This run uses the ASAP7 PDK with modified .lib files. The gates' delay, capacitance and power values were changed, so the results differ from those of the original ASAP7. The other PDK files (.lef, .gds, wire RC) are unchanged.

--- config.mk ---
export PLATFORM = asap7
export DESIGN_NAME = arb_muxn
export DESIGN_NICKNAME = d
export VERILOG_FILES = /design/src/rtl/arb_pkg.sv /design/src/rtl/arb_muxn_rr_pick.sv /design/src/rtl/arb_muxn.sv
export SDC_FILE = /design/constraint.sdc
export NUM_CORES = 1
export LEC_CHECK = 0
export ABC_CLOCK_PERIOD_IN_PS = 480
export CAP_MARGIN = 15
export CORE_UTILIZATION = 28
export CORNER = TC
export CTS_CLUSTER_DIAMETER = 25
export DETAILED_ROUTE_END_ITERATION = 8
export DONT_BUFFER_PORTS = 1
export GPL_TIMING_DRIVEN = 0
export PLACE_DENSITY = 0.47
export SETUP_SLACK_MARGIN = 5.0
export SYNTH_ARGS = -nofsm -noshare
export SYNTH_HDL_FRONTEND = slang
export SYNTH_SLANG_ARGS = --single-unit
export TC_NLDM_LIB_FILES = /design/modified/asap7sc7p5t_AO_RVT_TT_nldm_211120.lib /design/modified/asap7sc7p5t_INVBUF_RVT_TT_nldm_220122.lib /design/modified/asap7sc7p5t_OA_RVT_TT_nldm_211120.lib /design/modified/asap7sc7p5t_SIMPLE_RVT_TT_nldm_211120.lib /design/modified/asap7sc7p5t_SEQ_RVT_TT_nldm_220123.lib
--- constraint.sdc ---
# times in ps, capacitances in fF
create_clock -name clk -period 480 [get_ports clk]
set_input_delay 24 -clock clk [delete_from_list [all_inputs] [get_ports clk]]
set_output_delay 24 -clock clk [all_outputs]
set_load 5 [all_outputs]
--- src/rtl/arb_pkg.sv ---
// Shared definitions for the arb_muxn registered multiplexer and its arbiter.
package arb_pkg;

    localparam logic MODE_FIXED = 1'b0;
    localparam logic MODE_RR    = 1'b1;

    // Ceiling log2, minimum 1 so a 2-channel mux still gets a 1-bit index.
    function automatic int clog2(input int n);
        int r;
        r = 1;
        for (int i = 1; i < 31; i++) begin
            if ((1 << i) < n) begin
                r = i + 1;
            end
        end
        return r;
    endfunction

endpackage

--- src/rtl/arb_muxn_rr_pick.sv ---
// Round-robin pick: first requester after ptr, scanning with modulo-NCH wrap.
// Built as rotate -> priority-encode -> un-rotate so the wrap point is NCH,
// not 2^SELW.
module rr_pick
    import arb_pkg::*;
#(
    parameter int NCH  = 4,
    parameter int SELW = clog2(NCH)
) (
    input  logic [NCH-1:0]  req,
    input  logic [SELW-1:0] ptr,
    output logic [SELW-1:0] gnt_idx,
    output logic            gnt_vld
);

    logic [NCH-1:0]  rot;
    logic [SELW-1:0] pe_idx;

    // Rotate so that position 0 of rot is channel ptr+1.
    always_comb begin
        rot = '0;
        for (int k = 0; k < NCH; k++) begin
            logic [SELW-1:0] src;
            src    = SELW'((int'(ptr) + 1 + k) % NCH);
            rot[k] = req[src];
        end
    end

    // Lowest set bit of the rotated vector wins.
    always_comb begin
        pe_idx  = '0;
        gnt_vld = 1'b0;
        for (int k = 0; k < NCH; k++) begin
            if (!gnt_vld && rot[k]) begin
                gnt_vld = 1'b1;
                pe_idx  = SELW'(k);
            end
        end
    end

    // Un-rotate back to an absolute channel index.
    always_comb begin
        gnt_idx = SELW'((int'(ptr) + 1 + int'(pe_idx)) % NCH);
    end

endmodule

--- src/rtl/arb_muxn.sv ---
// N-channel registered mux with valid/ready on every input and the output.
// Fixed-select or round-robin grant feeds a one-entry output register that
// can reload in the same cycle it drains.
module arb_muxn
    import arb_pkg::*;
#(
    parameter  int WIDTH = 32,
    parameter  int NCH   = 4,
    localparam int SELW  = clog2(NCH)
) (
    input  logic                 clk,
    input  logic                 rst_n,
    input  logic                 mode,
    input  logic [SELW-1:0]      sel,
    input  logic [NCH-1:0]       in_valid,
    input  logic [NCH*WIDTH-1:0] in_data,
    output logic [NCH-1:0]       in_ready,
    output logic                 out_valid,
    output logic [WIDTH-1:0]     out_data,
    output logic [SELW-1:0]      out_ch,
    input  logic                 out_ready
);

    logic [SELW-1:0] ptr;
    logic [SELW-1:0] rr_idx;
    logic            rr_vld;
    logic            fx_vld;
    logic [SELW-1:0] grant;
    logic            grant_valid;
    logic            le;
    logic            xfer;

    rr_pick #(
        .NCH  (NCH),
        .SELW (SELW)
    ) u_rr_pick (
        .req     (in_valid),
        .ptr     (ptr),
        .gnt_idx (rr_idx),
        .gnt_vld (rr_vld)
    );

    // Fixed-mode candidate; an out-of-range select never grants.
    always_comb begin
        fx_vld = 1'b0;
        if (int'(sel) < NCH) begin
            fx_vld = in_valid[sel];
        end
    end

    // Grant select, load enable and one-hot ready. Ready is forced low in
    // reset so no handshake can complete while the register is cleared.
    always_comb begin
        grant       = (mode == MODE_RR) ? rr_idx : sel;
        grant_valid = (mode == MODE_RR) ? rr_vld : fx_vld;
        le          = !out_valid || out_ready;
        xfer        = le && grant_valid;
        in_ready    = (xfer && rst_n) ? (NCH'(1) << grant) : '0;
    end

    // Output register and round-robin pointer.
    always_ff @(posedge clk or negedge rst_n) begin
        if (!rst_n) begin
            out_valid <= 1'b0;
            out_data  <= '0;
            out_ch    <= '0;
            ptr       <= SELW'(NCH - 1);
        end else if (xfer) begin
            out_valid <= 1'b1;
            out_data  <= in_data[int'(grant)*WIDTH +: WIDTH];
            out_ch    <= grant;
            if (mode == MODE_RR) begin
                ptr <= grant;
            end
        end else if (le) begin
            out_valid <= 1'b0;
        end
    end

endmodule

--- asap7_excerpts/config.mk ---
# Excerpt of asap7/config.mk
# A value set with ?= is a default, which the design's own settings replace.
export DONT_USE_CELLS          = *x1p*_ASAP7* *xp*_ASAP7*
export DONT_USE_CELLS          += SDF* ICG*
export PLACE_DENSITY ?= 0.60
export MIN_ROUTING_LAYER       ?= M2
export MIN_CLK_ROUTING_LAYER   ?= M4
export MAX_ROUTING_LAYER       ?= M7
--- asap7_excerpts/tech.lef ---
# Excerpt of asap7/lef/asap7_tech_1x_201209.lef
LAYER M1
  TYPE ROUTING ;
  DIRECTION VERTICAL ;
  PITCH 0.036 ;
  WIDTH 0.018 ;
END M1
LAYER M2
  TYPE ROUTING ;
  DIRECTION HORIZONTAL ;
  WIDTH 0.018 ;
  PITCH 0.045 0.036 ;
END M2
LAYER M3
  TYPE ROUTING ;
  DIRECTION VERTICAL ;
  PITCH 0.036 ;
  WIDTH 0.018 ;
END M3
LAYER M4
  TYPE ROUTING ;
  DIRECTION HORIZONTAL ;
  PITCH 0.048 ;
  WIDTH 0.024 ;
END M4
LAYER M5
  TYPE ROUTING ;
  DIRECTION VERTICAL ;
  PITCH 0.048 ;
  WIDTH 0.024 ;
END M5
LAYER M6
  TYPE ROUTING ;
  DIRECTION HORIZONTAL ;
  PITCH 0.064 ;
  WIDTH 0.032 ;
END M6
LAYER M7
  TYPE ROUTING ;
  DIRECTION VERTICAL ;
  PITCH 0.064 ;
  WIDTH 0.032 ;
  TYPE ROUTING ;
  DIRECTION VERTICAL ;
END M7
# Excerpt of asap7/lef/asap7sc7p5t_28_R_1x_220121a.lef
SITE asap7sc7p5t
  CLASS CORE ;
  SIZE 0.054 BY 0.270 ;
END asap7sc7p5t
--- asap7_excerpts/setRC.tcl ---
# Excerpt of asap7/setRC.tcl
# kohm/um and fF/um, for estimates until the routed wires are extracted.
set_layer_rc -layer M2 -resistance 4.62311E-02 -capacitance 1.84542E-01
set_layer_rc -layer M3 -resistance 3.63251E-02 -capacitance 1.53955E-01
set_layer_rc -layer M4 -resistance 2.03083E-02 -capacitance 1.89434E-01
set_layer_rc -layer M5 -resistance 1.93005E-02 -capacitance 1.71593E-01
set_layer_rc -layer M6 -resistance 1.18619E-02 -capacitance 1.76146E-01
set_layer_rc -layer M7 -resistance 1.25311E-02 -capacitance 1.47030E-01
set_wire_rc -signal -resistance 3.23151E-02 -capacitance 1.73323E-01
set_wire_rc -clock -resistance 5.13971E-02 -capacitance 1.44549E-01
--- asap7_excerpts/modified/cells.lib ---
/* modified .lib: these are not the original PDK's values */
/* Excerpt of the modified library that the flow read. Cells: for some kinds of gate, the type with
   the most total area after synthesis. It also covers part of the worst setup path after layout.
   Delay tables are given for some arcs of that path, cut to the rows and columns near its slews and
   loads. Of an arc's conditions, only those that set its delay on the path are kept. The other
   tables are samples, cut to their first index points. Units and nominal conditions, the same in
   each file, are given once. Other cells, attributes and tables are omitted. */
/* /design/modified/asap7sc7p5t_AO_RVT_TT_nldm_211120.lib (modified) */
library (asap7sc7p5t_AO_RVT_TT_nldm_211120) {
  delay_model : table_lookup;
  capacitive_load_unit (1,ff);
  leakage_power_unit : "1pW";
  time_unit : "1ps";
  voltage_unit : "1V";
  input_threshold_pct_fall : 50;
  input_threshold_pct_rise : 50;
  nom_voltage : 0.7;
  output_threshold_pct_fall : 50;
  output_threshold_pct_rise : 50;
  slew_lower_threshold_pct_fall : 10;
  slew_lower_threshold_pct_rise : 10;
  slew_upper_threshold_pct_fall : 90;
  slew_upper_threshold_pct_rise : 90;
  lu_table_template (delay_template_7x7_x1) {
    variable_1 : input_net_transition;
    variable_2 : total_output_net_capacitance;
  }
  power_lut_template (power_template_7x7_x1) {
    variable_1 : input_transition_time;
    variable_2 : total_output_net_capacitance;
  }
  cell (AO211x2_ASAP7_75t_R) {
    area : 0.23328;
    leakage_power () {
      value : 120.17;
    }
    pin (Y) {
      direction : output;
      function : "(A1 * A2) + (B) + (C)";
      max_capacitance : 92.16;
      timing () {
        related_pin : "A1";
        timing_sense : positive_unate;
        timing_type : combinational;
        cell_rise (delay_template_7x7_x1) {
          index_1 ("5, 10");
          index_2 ("1.44, 2.88");
          values ( \
            "20.3515, 23.2796", \
            "21.3842, 24.3295" \
          );
        }
      }
      internal_power () {
        related_pin : "C";
        when : "(!A1 * !A2 * !B)";
        rise_power (power_template_7x7_x1) {
          index_1 ("5, 10, 20");
          index_2 ("1.44, 2.88, 5.76");
          values ( \
            "0.24931, 0.262529, 0.27682", \
            "0.237116, 0.249966, 0.264083", \
            "0.22079, 0.229649, 0.242347" \
          );
        }
      }
    }
    pin (A1) {
      direction : input;
      capacitance : 0.768954;
    }
    pin (A2) {
      direction : input;
      capacitance : 0.724531;
    }
    pin (B) {
      direction : input;
      capacitance : 0.697114;
    }
    pin (C) {
      direction : input;
      capacitance : 0.730889;
    }
  }
}
/* /design/modified/asap7sc7p5t_INVBUF_RVT_TT_nldm_220122.lib (modified) */
library (asap7sc7p5t_INVBUF_RVT_TT_nldm_211120) {
  lu_table_template (delay_template_7x7_x1) {
    variable_1 : input_net_transition;
    variable_2 : total_output_net_capacitance;
  }
  cell (BUFx2_ASAP7_75t_R) {
    area : 0.0729;
    leakage_power () {
      value : 132.333;
    }
    pin (Y) {
      direction : output;
      function : "A";
      max_capacitance : 92.16;
    }
    pin (A) {
      direction : input;
      capacitance : 0.464823;
    }
  }
  cell (BUFx3_ASAP7_75t_R) {
    area : 0.08748;
    pin (Y) {
      direction : output;
      function : "A";
      max_capacitance : 92.16;
      timing () {
        related_pin : "A";
        timing_sense : positive_unate;
        timing_type : combinational;
        cell_rise (delay_template_7x7_x1) {
          index_1 ("10, 20, 40, 80");
          index_2 ("2.88, 5.76, 11.52");
          values ( \
            "21.6484, 26.3312, 35.0833", \
            "25.2754, 29.9267, 38.5849", \
            "31.1566, 35.8857, 44.6531", \
            "39.1365, 43.9095, 52.6836" \
          );
        }
      }
    }
    pin (A) {
      direction : input;
      capacitance : 0.547743;
    }
  }
  cell (INVx1_ASAP7_75t_R) {
    area : 0.04374;
    leakage_power () {
      value : 59.8558;
    }
    pin (Y) {
      direction : output;
      function : "!A";
      max_capacitance : 46.08;
      timing () {
        related_pin : "A";
        timing_sense : negative_unate;
        timing_type : combinational;
        cell_rise (delay_template_7x7_x1) {
          index_1 ("5, 10, 20");
          index_2 ("0.72, 1.44, 2.88");
          values ( \
            "5.04222, 7.18411, 11.3701", \
            "6.35053, 8.47961, 12.6384", \
            "8.46304, 11.1461, 15.4502" \
          );
        }
      }
    }
    pin (A) {
      direction : input;
      capacitance : 0.526939;
    }
  }
}
/* /design/modified/asap7sc7p5t_OA_RVT_TT_nldm_211120.lib (modified) */
library (asap7sc7p5t_OA_RVT_TT_nldm_211120) {
  lu_table_template (delay_template_7x7_x1) {
    variable_1 : input_net_transition;
    variable_2 : total_output_net_capacitance;
  }
  power_lut_template (power_template_7x7_x1) {
    variable_1 : input_transition_time;
    variable_2 : total_output_net_capacitance;
  }
  cell (OA211x2_ASAP7_75t_R) {
    area : 0.11664;
    leakage_power () {
      value : 109.328;
    }
    pin (Y) {
      direction : output;
      function : "(A1 * B * C) + (A2 * B * C)";
      max_capacitance : 92.16;
      internal_power () {
        related_pin : "C";
        when : "(!A1 * A2 * B)";
        rise_power (power_template_7x7_x1) {
          index_1 ("5, 10");
          index_2 ("1.44, 2.88, 5.76");
          values ( \
            "0.35213, 0.363697, 0.378475", \
            "0.348442, 0.360269, 0.376062" \
          );
        }
      }
    }
    pin (A1) {
      direction : input;
      capacitance : 0.483211;
    }
    pin (A2) {
      direction : input;
      capacitance : 0.511739;
    }
    pin (B) {
      direction : input;
      capacitance : 0.389874;
    }
    pin (C) {
      direction : input;
      capacitance : 0.400409;
    }
  }
  cell (OA21x2_ASAP7_75t_R) {
    area : 0.10206;
    pin (Y) {
      direction : output;
      function : "(A1 * B) + (A2 * B)";
      max_capacitance : 92.16;
      timing () {
        related_pin : "B";
        timing_sense : positive_unate;
        timing_type : combinational;
        when : "(A1 * !A2)";
        cell_fall (delay_template_7x7_x1) {
          index_1 ("5, 10");
          index_2 ("1.44, 2.88");
          values ( \
            "11.8362, 13.9276", \
            "13.0971, 15.1865" \
          );
        }
      }
    }
    pin (A1) {
      direction : input;
      capacitance : 0.549137;
    }
    pin (A2) {
      direction : input;
      capacitance : 0.579042;
    }
    pin (B) {
      direction : input;
      capacitance : 0.566927;
    }
  }
}
/* /design/modified/asap7sc7p5t_SIMPLE_RVT_TT_nldm_211120.lib (modified) */
library (asap7sc7p5t_SIMPLE_RVT_TT_nldm_211120) {
  lu_table_template (delay_template_7x7_x1) {
    variable_1 : input_net_transition;
    variable_2 : total_output_net_capacitance;
  }
  cell (AND2x2_ASAP7_75t_R) {
    area : 0.08748;
    leakage_power () {
      value : 95.863;
    }
    pin (Y) {
      direction : output;
      function : "(A * B)";
      max_capacitance : 92.16;
    }
    pin (A) {
      direction : input;
      capacitance : 0.546158;
    }
    pin (B) {
      direction : input;
      capacitance : 0.594744;
    }
  }
  cell (AND4x1_ASAP7_75t_R) {
    area : 0.10206;
    pin (Y) {
      direction : output;
      function : "(A * B * C * D)";
      max_capacitance : 46.08;
      timing () {
        related_pin : "B";
        timing_sense : positive_unate;
        timing_type : combinational;
        cell_rise (delay_template_7x7_x1) {
          index_1 ("20, 40");
          index_2 ("1.44, 2.88, 5.76, 11.52");
          values ( \
            "31.8518, 38.1264, 49.1776, 70.0087", \
            "35.8463, 42.0185, 53.1451, 73.9935" \
          );
        }
      }
    }
    pin (A) {
      direction : input;
      capacitance : 0.671921;
    }
    pin (B) {
      direction : input;
      capacitance : 0.624349;
    }
    pin (C) {
      direction : input;
      capacitance : 0.620714;
    }
    pin (D) {
      direction : input;
      capacitance : 0.64159;
    }
  }
  cell (NAND2x1_ASAP7_75t_R) {
    area : 0.08748;
    leakage_power () {
      value : 82.112;
    }
    pin (Y) {
      direction : output;
      function : "(!A) + (!B)";
      max_capacitance : 46.08;
    }
    pin (A) {
      direction : input;
      capacitance : 0.970379;
    }
    pin (B) {
      direction : input;
      capacitance : 0.970524;
    }
  }
  cell (NAND2x2_ASAP7_75t_R) {
    area : 0.1458;
    pin (Y) {
      direction : output;
      function : "(!A) + (!B)";
      max_capacitance : 92.16;
      timing () {
        related_pin : "A";
        timing_sense : negative_unate;
        timing_type : combinational;
        cell_rise (delay_template_7x7_x1) {
          index_1 ("20, 40");
          index_2 ("5.76, 11.52, 23.04");
          values ( \
            "24.2905, 35.687, 58.4028", \
            "31.7652, 43.2816, 65.6995" \
          );
        }
      }
    }
    pin (A) {
      direction : input;
      capacitance : 1.88361;
    }
    pin (B) {
      direction : input;
      capacitance : 1.99873;
    }
  }
  cell (NOR2x1_ASAP7_75t_R) {
    area : 0.08748;
    leakage_power () {
      value : 54.1614;
    }
    pin (Y) {
      direction : output;
      function : "(!A * !B)";
      max_capacitance : 46.08;
      timing () {
        related_pin : "A";
        timing_sense : negative_unate;
        timing_type : combinational;
        cell_rise (delay_template_7x7_x1) {
          index_1 ("5, 10");
          index_2 ("0.72, 1.44");
          values ( \
            "11.7751, 15.3347", \
            "13.6828, 17.2705" \
          );
        }
      }
    }
    pin (A) {
      direction : input;
      capacitance : 1.05143;
    }
    pin (B) {
      direction : input;
      capacitance : 1.06804;
    }
  }
  cell (OR2x2_ASAP7_75t_R) {
    area : 0.08748;
    leakage_power () {
      value : 165.205;
    }
    pin (Y) {
      direction : output;
      function : "(A) + (B)";
      max_capacitance : 92.16;
    }
    pin (A) {
      direction : input;
      capacitance : 0.445911;
    }
    pin (B) {
      direction : input;
      capacitance : 0.458272;
    }
  }
  cell (OR4x1_ASAP7_75t_R) {
    area : 0.10206;
    pin (Y) {
      direction : output;
      function : "(A) + (B) + (C) + (D)";
      max_capacitance : 46.08;
      timing () {
        related_pin : "C";
        timing_sense : positive_unate;
        timing_type : combinational;
        cell_fall (delay_template_7x7_x1) {
          index_1 ("5, 10");
          index_2 ("0.72, 1.44, 2.88");
          values ( \
            "37.412, 41.6385, 48.5192", \
            "38.503, 42.7365, 49.6076" \
          );
        }
      }
    }
    pin (A) {
      direction : input;
      capacitance : 0.524634;
    }
    pin (B) {
      direction : input;
      capacitance : 0.485632;
    }
    pin (C) {
      direction : input;
      capacitance : 0.482044;
    }
    pin (D) {
      direction : input;
      capacitance : 0.499164;
    }
  }
  cell (TIEHIx1_ASAP7_75t_R) {
    area : 0.04374;
    leakage_power () {
      value : 0.868065;
    }
    pin (H) {
      direction : output;
      function : "1";
    }
  }
  cell (XNOR2x2_ASAP7_75t_R) {
    area : 0.16038;
    leakage_power () {
      value : 288.575;
    }
    pin (Y) {
      direction : output;
      function : "(A * B) + (!A * !B)";
      max_capacitance : 92.16;
      timing () {
        related_pin : "A";
        timing_sense : negative_unate;
        timing_type : combinational;
        when : "!B";
        cell_fall (delay_template_7x7_x1) {
          index_1 ("20, 40, 80");
          index_2 ("1.44, 2.88");
          values ( \
            "27.7482, 30.3515", \
            "31.1042, 33.711", \
            "35.8021, 38.399" \
          );
        }
      }
    }
    pin (A) {
      direction : input;
      capacitance : 1.05047;
    }
    pin (B) {
      direction : input;
      capacitance : 1.01558;
    }
  }
}
/* /design/modified/asap7sc7p5t_SEQ_RVT_TT_nldm_220123.lib (modified) */
library (asap7sc7p5t_SEQ_RVT_TT_nldm_220123) {
  lu_table_template (delay_template_7x7) {
    variable_1 : input_net_transition;
    variable_2 : total_output_net_capacitance;
  }
  power_lut_template (passive_power_template_7x1) {
    variable_1 : input_transition_time;
  }
  cell (DFFASRHQNx1_ASAP7_75t_R) {
    area : 0.37908;
    leakage_power () {
      value : 227.958;
    }
    pin (QN) {
      direction : output;
      function : "IQN";
      max_capacitance : 46.08;
      timing () {
        related_pin : "CLK";
        timing_sense : non_unate;
        timing_type : rising_edge;
        cell_rise (delay_template_7x7) {
          index_1 ("10, 20, 40, 80");
          index_2 ("2.88, 5.76, 11.52");
          values ( \
            "58.0554, 70.3294, 91.4518", \
            "60.9817, 73.2514, 94.3915", \
            "65.8312, 78.1043, 99.2235", \
            "72.7063, 84.9794, 106.114" \
          );
        }
      }
    }
    pin (CLK) {
      direction : input;
      capacitance : 0.541592;
      internal_power () {
        when : "(!D * !RESETN * !SETN * !QN)";
        rise_power (passive_power_template_7x1) {
          index_1 ("5, 10, 20");
          values ( \
            "0.421882, 0.417291, 0.40958" \
          );
        }
      }
    }
    pin (D) {
      direction : input;
      capacitance : 0.657164;
    }
    pin (RESETN) {
      direction : input;
      capacitance : 0.865554;
    }
    pin (SETN) {
      direction : input;
      capacitance : 1.26296;
    }
    ff (IQN,IQNN) {
      clear : "!SETN";
      clocked_on : "CLK";
      next_state : "!D";
      preset : "!RESETN";
    }
  }
}
# results with the modified .lib
Word level (Yosys, flattened, before mapping)
Cells that the tools add are included.

storage, ports and cells
  input bits = 138
  output and inout bits = 39
  register bits = 37
  word-level logic and storage cells = 50

cells by class
  add/subtract/negate cells = 5
  order comparisons = 5
  shifts and indexed selects = 2
  mux-type cells = 22
  reductions and logical operators = 12

operator list
  operator             count
  $shiftx 128x8->32    1
  $lt 2x3->1 const B   5
  $mux 1               13
  $bmux 1 s2           5
  $mux 2               3
  $logic_and 1x1->1    5
  $add 2x1->2 const B  2
  $add 2x2->2 const B  2
  $logic_not 1->1      4
  $mux 4               1
  $shl 1x2->4 const A  1
  $add 2x2->2          1
  $reduce_and 2->1     1
  $reduce_bool 2->1    1
  $logic_or 1x1->1     1

Longest topological paths before layout
  depth in word-level cells = 17
  gate-level depth with buffers = 10
  mapped depth without buffers = 6

By module
A second synthesis with hierarchy kept.

unflattened totals
  cell total of the unflattened synthesis = 396
  area total of the unflattened synthesis = 53.363 µm²

by module, submodules not included
  module    cells an instance  area each (µm²)  times used  seq. area each (µm²)
  arb_muxn  378                51.409           1           14.026
  rr_pick   18                 1.954            1           0.000

Worst setup path before layout
No wires, ideal clock.

  path type = reg2out
  from = reg ptr[0]
  to = out in_ready[2]
  arrival = 252.4 ps
  buffers on the path = 1
  required time = 456.0 ps
  path slack = 203.6 ps
  stages on the path, launching flop included = 7
  cell sequence = DFFASRHQNx1 > XNOR2x2 > OA21x2 > OR4x1 > NAND2x2 > BUFx3 > AND4x1

between the ends
  cells in the longest elaborated chain, start to end = 17
  elaborated cells on any way between the ends = 32
  those cells by class = add/sub (5); shift (1); mux (18); reduce/logical (8)

ends and longest elaborated chain
  element                                               RTL line                                        source
  start: declaration                                    arb_muxn.sv:24                                  logic [SELW-1:0] ptr;
  start signal: assignment                              arb_muxn.sv:67                                  ptr <= SELW'(NCH - 1);
  start signal: assignment                              arb_muxn.sv:73                                  ptr <= grant;
  $add 2x1->2 (*)                                       arb_muxn_rr_pick.sv:24, arb_muxn_rr_pick.sv:43
  branches (longest 15 deep; another with $add 2x2->2)  n/a
  $mux 4 (*)                                            arb_muxn.sv:58                                  in_ready = (xfer && rst_n) ? (NCH'(1) << grant) : '0;
  end: declaration                                      arb_muxn.sv:17                                  output logic [NCH-1:0] in_ready,

Every way passes the cells marked *. The select of a mux whose other input is x is not followed.

Final worst setup path
  from = reg ptr[0]
  to = out in_ready[3]

Same word-level chain as after synthesis.

Use of the excerpt's cells after synthesis
cells by type
  cell type         count  area (µm²)
  DFFASRHQNx1       37     14.026
  AO211x2           32     7.465
  OA211x2           33     3.849
  NOR2x1            36     3.149
  AND2x2            34     2.974
  BUFx2             27     1.968
  INVx1             43     1.881
  OA21x2            7      0.714
  BUFx3             6      0.525
  NAND2x1           5      0.437
  OR2x2             5      0.437
  AND4x1            4      0.408
  XNOR2x2           1      0.160
  NAND2x2           1      0.146
  OR4x1             1      0.102
  TIEHIx1           1      0.044
  other types (13)  85     14.740
  all cells         358    53.027

Cell delays on the worst setup path of the routed design
Extracted parasitics: loads include the wires, and delays are computed at the effective capacitance, not at the whole load.

start of the path
  path type = reg2out
  launch clock arrival = 64.2 ps

arc by arc
  cell type    arc      transitions  wire delay to the input (ps)  input slew (ps)  output load (fF)  arc delay (ps)  output arrival (ps)
  DFFASRHQNx1  CLK->QN  rise->rise   0.0                           28.2             4.75              70.5            134.7
  XNOR2x2      A->Y     rise->fall   0.9                           50.4             0.64              30.9            166.5
  OA21x2       B->Y     fall->fall   0.1                           7.0              1.03              11.7            178.2
  OR4x1        C->Y     fall->fall   0.0                           6.9              2.55              47.2            225.5
  NAND2x2      A->Y     fall->rise   0.3                           28.9             6.49              28.8            254.6
  BUFx3        A->Y     rise->rise   0.6                           38.1             8.60              39.0            294.3
  AND4x1       B->Y     rise->rise   0.8                           34.6             5.26              49.8            344.8

end of the path
  arrival = 345.4 ps
  required time = 456.0 ps
  path slack = 110.6 ps

# results with the modified .lib
==> impl_metrics.toml <==
[sta]
worst_pin_slew_ps = 224.8
min_period_ps = 369.4
hold_violations = 0
rsz0062_at_grt = "false"
maxSlewHeadroom_pct = 29.74
fin_skew_ps = 4.323
setup_violations = 0
min_period_over_period_pct = 76.96
maxSlewViolCount = 0
fmax_ghz = 2.707
fin_setup_tns_ps = 0

[logic_synthesis]
synth_comb_area_leader = "compound AO/OA/AOI/OAI gates"
seq_area_frac_synth_pct = 26.45
synth_fa_ha_area_share_pct = 0
yosys_warnings = 1
synth_ff_type = "DFFASRHQNx1"
avgSynthCellArea_um2 = 0.1481
synth-simple-area-share_pct = 14.93
synth_area_leaders = "DFFASRHQNx1 (26%), AO211x2 (14%), AO31x2 (14%), AO221x1 (9.1%), OA211x2 (7.3%)"
synth_top_area_share_pct = 26.45
yosys.area.top_type = "DFFASRHQNx1"
ys_types = 29
synth_cells = 358
synth_xor_area_share_pct = 0.3024
postSynth.asyncResetShare_pct = 100.0
syn_area_um2 = 53.03
synth-seq-cells = 37
synth_compound_area_share_pct = 48.12

[clock_tree]
clock_latency_ps = 64
cts_root_buf = "BUFx4"
h-tree-depth = 2
cts-resized-gates = 0
cts_tree = "done"
cts_buffer_depth = 2
clkTransAtPathRegs_ps = 28
numCtsBuffers = 5
clock-sinks = 37

[detailed_routing]
via_count = 4491
first_pass_iters = 4
drcViolationCount = 0
drt_iter0_markers = 118
routed_wl_um = 1644
wire_per_inst_um = 2.573
drtAntennaViolNets = 0
vias_per_cell = 7.028

[finish]
diodes = 0
area_growth_pct = 28.76
final_nets = 676
layout-drive-gt1-share_pct = 61.22

[global_routing]
grt_pass1_vias = 4367
grt_max_degree = 38
grt_remaining_overflow = 0
grt_util_all_layers_pct = 7.954
grt_pass1_wl_um = 2396

[status]
status = "finished, final reports clean"

[place]
portBuffers = 0
hpwlAfterDp_um = 1239
finalWeightedCongestion = 0.5417

[floorplanning]
dieArea_um2 = 248.4
fp.coreArea_um2 = 185.2
pin_count = 177
die_h_um = 15.76
die_w_um = 15.76
row_count = 50
initial_core_util_pct = 28.64

[power]
total_power_uw = 675.3
p_clk_share_pct = 9.8
power.density_nw_per_um2 = 9891
p_int_uw = 448.3
swShare_pct = 33.62
ir_drop_mv = 1.723
p_seq_share_pct = 31.9
p_comb_share_pct = 58.3
leakagePower_nw = 34.51
p_sw_uw = 227.0

[flow_run]
max_cap_violations = 0

[critical_path]
cp-start-kind = "flop"
required_ps = 456
endpoint_kind = "output pin"
critical_path_class = "reg -> out"
cp_max_fo = 10
cp.arrival_ps = 345

[hold_path]
hold_class = "in -> reg"
==> metrics by stage <==
step | instance area, um^2 | hold slack [ps] | worst slack [ps] | util (%) | cells
after floorplan | 54.60 | 0.7991 | 203.6 | - | 394
final | 68.28 | 8.004 | 110.6 | 36.87 | 639
after detailed placement | 57.52 | 6.702 | 182.3 | 31.06 | 494
after global routing | 68.28 | 3.784 | 94.69 | 36.87 | 639
after global placement | 57.52 | 6.670 | 182.9 | 31.06 | 494
after CTS | 65.87 | -7.970 | 106.6 | 35.57 | 606
==> path summary, 6_finish.rpt <==
kind	start	to	slack, ps	cells past startpoint
worst max-delay path	ptr[0]	in_ready[3]	111	6
worst min-delay path	in_data[117]	out_data[21]	8	4
worst max register to register	ptr[0]	out_data[28]	146	9
worst min register to register	out_ch[1]	out_ch[1]	70	2
max in group asynchronous	rst_n	ptr[1]	391	1
min in group asynchronous	rst_n	out_data[2]	8	1
==> cell usage after synthesis, drive strengths merged (2+ instances only) <==
master	number
AND3	2
AO211	32
AOI21	2
BUF	40
DFFASRHQN	37
AND2	34
NAND2	6
OA21	7
AO21	3
AO31	32
OR2	5
OA211	33
AND4	4
AO221	33
NOR2	36
INV	43
==> timing repair <==
| action | in CTS | in global routing |
|---|---|---|
| setup buffers | 0 | 0 |
| endpoints found under the hold margin | 72 | 33 |
| hold buffers | 104 | 33 |
==> layout make-up <==
cell class / instances / area, um^2
Buffer: 40 / 3.485
Clock buffer: 8 / 0.7727
Fill cell: 938 / 116.9
Inverter: 43 / 1.881
Multi-Input combinational cell: 237 / 33.59
Sequential cell: 37 / 14.03
Tap cell: 100 / 2.916
Tie cell: 37 / 1.618
Timing Repair Buffer: 137 / 9.987
==> critical path, stage by stage, from the launching register on <==
cell         delay (ps)
DFFASRHQNx1          71
XNOR2x2              31
OA21x2               12
OR4x1                47
NAND2x2              29
BUFx3                39
AND4x1               50
==> metal layers <==
metal	up-vias	track usage [%]	wire length (um)
M4	131	2.842	146
M5	0	4.182	140
M7	-	0	0
M2	2400	16.91	617
M6	0	0	0
M1	1641	-	-
M3	319	15.13	740
==> power by group through the flow <==
stage / sequential (mW) / clock, mW / combinational (mW)
2_1_floorplan: 0.215 / 0 / 0.303
3_3_place_gp: 0.219 / 0 / 0.330
3_5_place_dp: 0.219 / 0 / 0.331
4_1_cts: 0.215 / 0.0685 / 0.391
5_1_grt: 0.217 / 0.0711 / 0.409
6_report: 0.215 / 0.0662 / 0.394
==> cell usage in the layout (no fill, tap or decap), drive strengths merged, types with 2 or more instances in the layout <==
master	netlist	routed
AND2	34	34
AND3	2	2
AND4	4	4
AO21	3	3
AO211	32	32
AO221	33	33
AO31	32	32
AOI21	2	2
BUF	40	185
DFFASRHQN	37	37
INV	43	43
NAND2	6	6
NOR2	36	36
OA21	7	7
OA211	33	33
OR2	5	5
TIEHI	1	37
==> flip-flops by register name, indices dropped and copies added, names as in the netlist <==
signal,count
ptr,2
out_valid,1
out_ch,2
out_data,32
==> cell families (layout without fill, tap and decap cells) <==
logic type	Yosys count	after routing
flops	37	37
compound gates	147	147
other cells	1	37
simple gates	89	89
xor+xnor	1	1
buf+inv	83	228
(Power assumes the default switching activity.)
